$ cat config.mk
export PLATFORM = asap7
export DESIGN_NAME = pipe_mult
export DESIGN_NICKNAME = d
export VERILOG_FILES = /design/src/rtl/pipe_mult.sv
export SDC_FILE = /design/constraint.sdc
export NUM_CORES = 2
export LEC_CHECK = 0
export ABC_AREA = 1
export BUFFER_PORTS_ARGS = -buffer_cell BUFx4_ASAP7_75t_R
export CORE_ASPECT_RATIO = 0.5
export CORE_MARGIN = 2
export CORE_UTILIZATION = 41
export CORNER = BC
export DETAILED_ROUTE_END_ITERATION = 8
export PLACE_DENSITY = 0.59
export SETUP_SLACK_MARGIN = 15.0
export SLEW_MARGIN = 20
export SYNTH_ARGS = -nofsm -noshare
export SYNTH_HDL_FRONTEND = slang
export SYNTH_SLANG_ARGS = --single-unit
export TNS_END_PERCENT = 1
$ cat constraint.sdc
# times in ps, capacitances in fF
create_clock -name clock -period 700 [get_ports clock]
set_input_delay 35 -clock clock [delete_from_list [all_inputs] [get_ports clock]]
set_output_delay 35 -clock clock [all_outputs]
set_load 2 [all_outputs]
$ cat src/rtl/pipe_mult.sv
// pipe_mult: fully pipelined unsigned multiplier answering the start/done
// multiply handshake. One operand pair per cycle; the 2*WIDTH-bit product
// appears with a one-cycle done pulse STAGES cycles after the start cycle.
// Each stage retires WIDTH/STAGES multiplier bits into a running partial sum.
module pipe_mult #(
  parameter int unsigned WIDTH  = 32,
  parameter int unsigned STAGES = 8
) (
  input  logic                 clock,
  input  logic                 reset,
  input  logic [WIDTH-1:0]     mcand,
  input  logic [WIDTH-1:0]     mplier,
  input  logic                 start,
  output logic [2*WIDTH-1:0]   product,
  output logic                 done
);

  localparam int unsigned PW    = 2 * WIDTH;
  localparam int unsigned CHUNK = (STAGES == 0) ? 1 : WIDTH / STAGES;

  if (STAGES == 0 || (WIDTH % STAGES) != 0) begin : g_bad_stages
    $error("pipe_mult: STAGES must be nonzero and divide WIDTH evenly");
  end

  // Add the low CHUNK multiplier bits times the (already shifted) multiplicand.
  function automatic logic [PW-1:0] acc(input logic [PW-1:0]    sum,
                                        input logic [PW-1:0]    cand,
                                        input logic [WIDTH-1:0] plier);
    logic [PW-1:0] digit;
    digit            = '0;
    digit[CHUNK-1:0] = plier[CHUNK-1:0];
    return sum + cand * digit;
  endfunction

  if (STAGES == 1) begin : g_single
    // Single stage: the whole product is formed at issue.
    always_ff @(posedge clock) begin
      if (reset) begin
        product <= '0;
        done    <= 1'b0;
      end else begin
        done <= start;
        if (start) product <= acc('0, PW'(mcand), mplier);
      end
    end
  end else begin : g_chain
    // Stages 0..STAGES-2 live in the arrays below; the output register pair
    // (product, done) acts as the final stage so that done rises exactly
    // STAGES cycles after start while product still holds between results.
    localparam int unsigned LAST = STAGES - 1;

    logic [PW-1:0]    sum_q   [LAST];
    logic [PW-1:0]    cand_q  [LAST];
    logic [WIDTH-1:0] plier_q [LAST];
    logic [LAST-1:0]  valid_q;

    // Shift chain: every slot advances each cycle; only valid slots update product.
    always_ff @(posedge clock) begin
      if (reset) begin
        for (int unsigned k = 0; k < LAST; k++) begin
          sum_q[k]   <= '0;
          cand_q[k]  <= '0;
          plier_q[k] <= '0;
        end
        valid_q <= '0;
        product <= '0;
        done    <= 1'b0;
      end else begin
        valid_q[0] <= start;
        sum_q[0]   <= acc('0, PW'(mcand), mplier);
        cand_q[0]  <= PW'(mcand);
        plier_q[0] <= mplier;
        for (int unsigned k = 1; k < LAST; k++) begin
          valid_q[k] <= valid_q[k-1];
          sum_q[k]   <= acc(sum_q[k-1], cand_q[k-1] << CHUNK, plier_q[k-1] >> CHUNK);
          cand_q[k]  <= cand_q[k-1] << CHUNK;
          plier_q[k] <= plier_q[k-1] >> CHUNK;
        end
        done <= valid_q[LAST-1];
        if (valid_q[LAST-1])
          product <= acc(sum_q[LAST-1], cand_q[LAST-1] << CHUNK, plier_q[LAST-1] >> CHUNK);
      end
    end
  end

endmodule

After elaboration in Yosys (flattened, before gate mapping)
Memories as Yosys holds them, arrays and structs flattened.
Index checks and enable logic that the tools add are counted.
Widths: inputs -> output; s select.

cells by class
  $add $sub $neg = 7
  muxes and demuxes = 24
  bitwise operators = 21
  multiply operators = 8

operators by type and width
  cell            count
  $mux 64         14
  $add 64x64->64  7
  $mul 60x4->60   7
  $mux 32         7
  $mul 32x4->36   1
  $or 1x1->1      21
  $mux 1          3

storage, ports and cells
  output and inout bits = 65
  bits in registers = 72
  bits in writable memories = 1120
  word-level logic and storage cells = 66
  memories = 3
  bits of input ports = 67

memory list
  memory           depth  bits a word  rd ports  clocked after Yosys merged registers in  write ports  line  source
  g_chain.cand_q   7      64           7         0                                        7            53    logic [PW-1:0] cand_q [LAST];
  g_chain.sum_q    7      64           7         0                                        7            52    logic [PW-1:0] sum_q [LAST];
  g_chain.plier_q  7      32           7         0                                        7            54    logic [WIDTH-1:0] plier_q [LAST];

Longest topological paths before layout
An unclocked memory read counts as a cell.

  word-level depth = 4
  depth in mapped cells = 30

Least setup slack after synthesis
OpenSTA, ideal clock, no wires.

  path kind = register to register
  start point = memory g_chain.plier_q[5][7] (netlist: g_chain.plier_q[0][167])
  end point = memory g_chain.sum_q[6][59] (netlist bit)
  arrival = 539.3 ps
  library setup time = 15.4 ps
  setup slack = 145.3 ps
  stages on the path, launching flop included = 27
  path buffers = 2
  path through = DFFHQNx1 -> BUFx2 -> INVx1 -> BUFx2 -> NAND2x1 -> FAx1 -> INVx1 -> FAx1 -> XNOR2x2 -> NOR2x1 -> INVx1 -> OR2x2 -> OAI21x1 -> XOR2x2 -> INVx1 -> NOR2x1 -> INVx1 -> NAND2x1 -> NOR3x1 -> NAND2x1 -> OAI21x1 -> AOI21x1 -> OAI21x1 -> NAND2x1 -> AOI21x1 -> AND2x2 -> NOR2x2

RTL lines
  item         line
  from (decl)  54
  to (decl)    52

==> impl_results.md <==
- Core ar.: 2630 µm²
- CTS tree: built
- Vias in the first global route: 68,100
- Mean Syn Cell Area: 0.111 µm²
- Post-synth cell types: 41
- Io pins: 132
- Root buf cell: BUFx16f
- Synthesized instance count: 9,806
- Max VDD drop: 3.09 mV
- RSZ-0062 raised after global routing: false
- Synth-to-Final Area Change: 5.44%
- Clock Tree Buf Depth: 3
- Total Routing Usage GR: 8.56%
- First-pass GRT wire length: 34.9 mm
- XOR/XNOR share of the synthesized area: 8.98%
- WS Path Type: reg -> reg
- H-tree levels: 2
- Worst Setup End Kind: flop
- Max-cap viol count: 0
- Global Route M2 Usage: 20.0%
- Die width: 76.7 µm
- GRT overflow: 0
- Layout Skew: 9.35 ps
- Pin count of the biggest net entering global routing: 90
- Worst-path clk slew: 16 ps
- Critical Path RT: 765 ps
- Iteration-0 DRC Markers: 1,232
- Slowest stage delay, CP: 66 ps
- Worst skew pair latency: 77 ps
- Yosys warns: 3
- DRC: 0
- Pwr dens: 3920 nW/µm²
- Slew Limit Fails: 0
- Achievable Freq: 1620 MHz
- Drt pass-1 iters: 4
- Initial cell density of the core: 41.3%
- Post-CTS Setup Inserts: 0
- GRT Max-Usage Layer: M2
- Post-Layout Cell Count: 10,500
- CP bufs+invs: 3
- Post-CTS Resized: 0
- Placed Cells incl. Taps: 10,200
- GP Congestion: 0.596
- Synth async-reset ratio: 0%
- Sequential fraction of the synthesis area: 20.1%
- DRT antenna net count: 0
- Worst rel slew slack: 24.0%
- CTS Sinks: 749
- Final number of hold-violating endpoints: 0
- Share of cells above drive strength 1: 25.2%
- Crit-path leading delay family: simple AND/OR/NAND/NOR gates
- Setup_tns: 0 ps
- Fin Hold WS: 20.6 ps
- Routed wire length: 22.0 mm
- Pleak: 799 nW
- ANT cells: 0
- M4 Track Usage GR: 0.840%
- Fraction of the mapped netlist area in adder cells: 10.1%
- Post-route cell area: 1140 µm²
- Die Y: 40.4 µm
- Final setup viols: 0
- Worst setup margin: 81.8 ps
- CTS buffer count: 40
- GR Util M3: 19.2%
- Fraction of the mapped netlist area in simple logic gates: 32.9%
- Outcome: finished, final reports clean
- Slowest stage cell, crit path: FAx1
- Nets: 10,600
- Hold Crit Class: in -> reg
- # hold bufs at CTS: 264
- Minimum clock period: 618 ps
- Most frequent cell on the critical path: NAND2x1
- Most common flop cell mapped by yosys: DFFHQNx1
- DIE AREA: 3100 µm²
- Avg Vias per Cell: 6.78
- Input/output buffers: 131
- Syn Nets: 10,400
- DP HPWL: 19.4 mm
- Cell Area, Placed: 1100 µm²
- Final Cycle Share: 88.3%
- WP data arrival: 683 ps
- Vias: 71,400
- Synth Register Bits: 749
- Place WS: 85.1 ps
- Crit path max fanout: 13
- Compound-Gate Fraction of Synth Area: 19.2%
- Num rows: 134
- Routed length per instance: 2.09 µm
- Cells along the critical path: BUFx3, INVx1, NAND2x1, FAx1, FAx1, NAND2x1, NAND2x1, OR4x1, NAND2x1, AO21x1, NAND2x1, AO21x1, NOR2x1, NOR2x1, NOR2x1, OAI21x1, NAND2x1, INVx1, OAI21x1, NOR2x1, AOI21x1, OAI21x1, AND2x2, NOR2x2
- Largest family of logic cells by synthesized area: simple AND/OR/NAND/NOR gates
- Critical Path Start Type: flop
- Worst slew pin tran: 243 ps
- Netlist Area Pre-Place: 1080 µm²
[where the power goes]
part | internal, mW | total [mW] | switching [mW] | leakage, nW
Sequential | 1.74 | 1.82 | 0.0822 | 123
Combinational | 0.442 | 1.06 | 0.617 | 652
Clock | 0.967 | 1.60 | 0.635 | 24.4
[layout make-up]
class / instances / area (µm²)
clock inverter: 17 / 2.57
tap: 404 / 11.8
sequential: 749 / 218
inverter: 1775 / 77.8
clock buffer: 57 / 22.0
multi-input combinational: 7075 / 772
timing repair buffer: 453 / 38.4
fill: 13700 / 1480
[metal layers]
metal,share of wire [%],wire [µm]
M7,0,0
M6,0,0
M5,1.9,416
M4,3.9,864
M3,53,11700
M2,41,9100
[path summary, 6_finish.rpt]
check                                             to                  start  slack (ps)  depth (start not counted)
worst min-delay path            g_chain.cand_q[0][1]               mcand[1]          21                          5
worst max register to register  g_chain.sum_q[1][36]  g_chain.plier_q[0][7]          82                         24
worst min register to register  g_chain.sum_q[6][14]   g_chain.sum_q[5][14]          25                          1
worst max-delay path            g_chain.sum_q[1][36]  g_chain.plier_q[0][7]          82                         24
[cell families after synthesis]
kind of cell               Yosys count
adders and majority gates          562
buffers and inverters             1982
DFF                                749
and+or+nand+nor                   3970
xor gates and xnor gates           607
AOI/OAI and AO/OA                 1936
[Yosys cell counts, drive strengths merged (10+ instances only)]
cell	n	area (µm²)
NOR2	1403	124
AOI221	10	2.04
FA	485	99.0
AO32	10	1.17
BUF	207	15.8
NOR3	30	4.81
NAND3	75	12.0
XOR2	489	78.5
OAI21	460	53.7
MAJ	77	10.1
AO221	21	3.06
OA21	291	29.7
NAND2	1314	116
AO21	518	45.3
XNOR2	118	19.0
AOI21	601	70.1
OA211	10	1.17
AND3	127	11.1
DFFHQN	749	218
AND2	923	80.8
INV	1775	77.8
OR2	79	6.91
[per-stage QoR]
step / utilization (%) / total power [mW]
final: 43.5 / 4.49
after detailed placement: 41.8 / 2.91
after floorplan: - / 2.79
after global placement: 41.8 / 2.91
after global routing: 43.5 / 4.61
after CTS: 43.5 / 4.52
[state kept, by name (all words and copies together), names as in the netlist]
signal	cells
done	1
g_chain.sum_q	341
g_chain.cand_q	224
g_chain.valid_q	7
product	64
g_chain.plier_q	112
[cells in the final DEF, fill, tap and decap left out, drive strengths merged, types with 8 or more instances in the layout]
master and count:
OR2 79, AO21 518, AND2 923, AOI21 601, AO32 10, OR4 8
MAJ 77, XOR2 489, XNOR2 118, FA 485, OA211 10, INV 1789
NOR3 30, NOR2 1403, DFFHQN 749, OA21 291, OAI21 460, NAND2 1314
BUF 510, OR3 8, AOI221 10, AO221 21, NAND3 75, AND3 127
[tightest hold or removal path, stage by stage]
cell	delay, ps
BUFx2	11
BUFx4	19
BUFx2	16
AND2x2	14
BUFx2	13
Power figures use the tool's default switching activity.
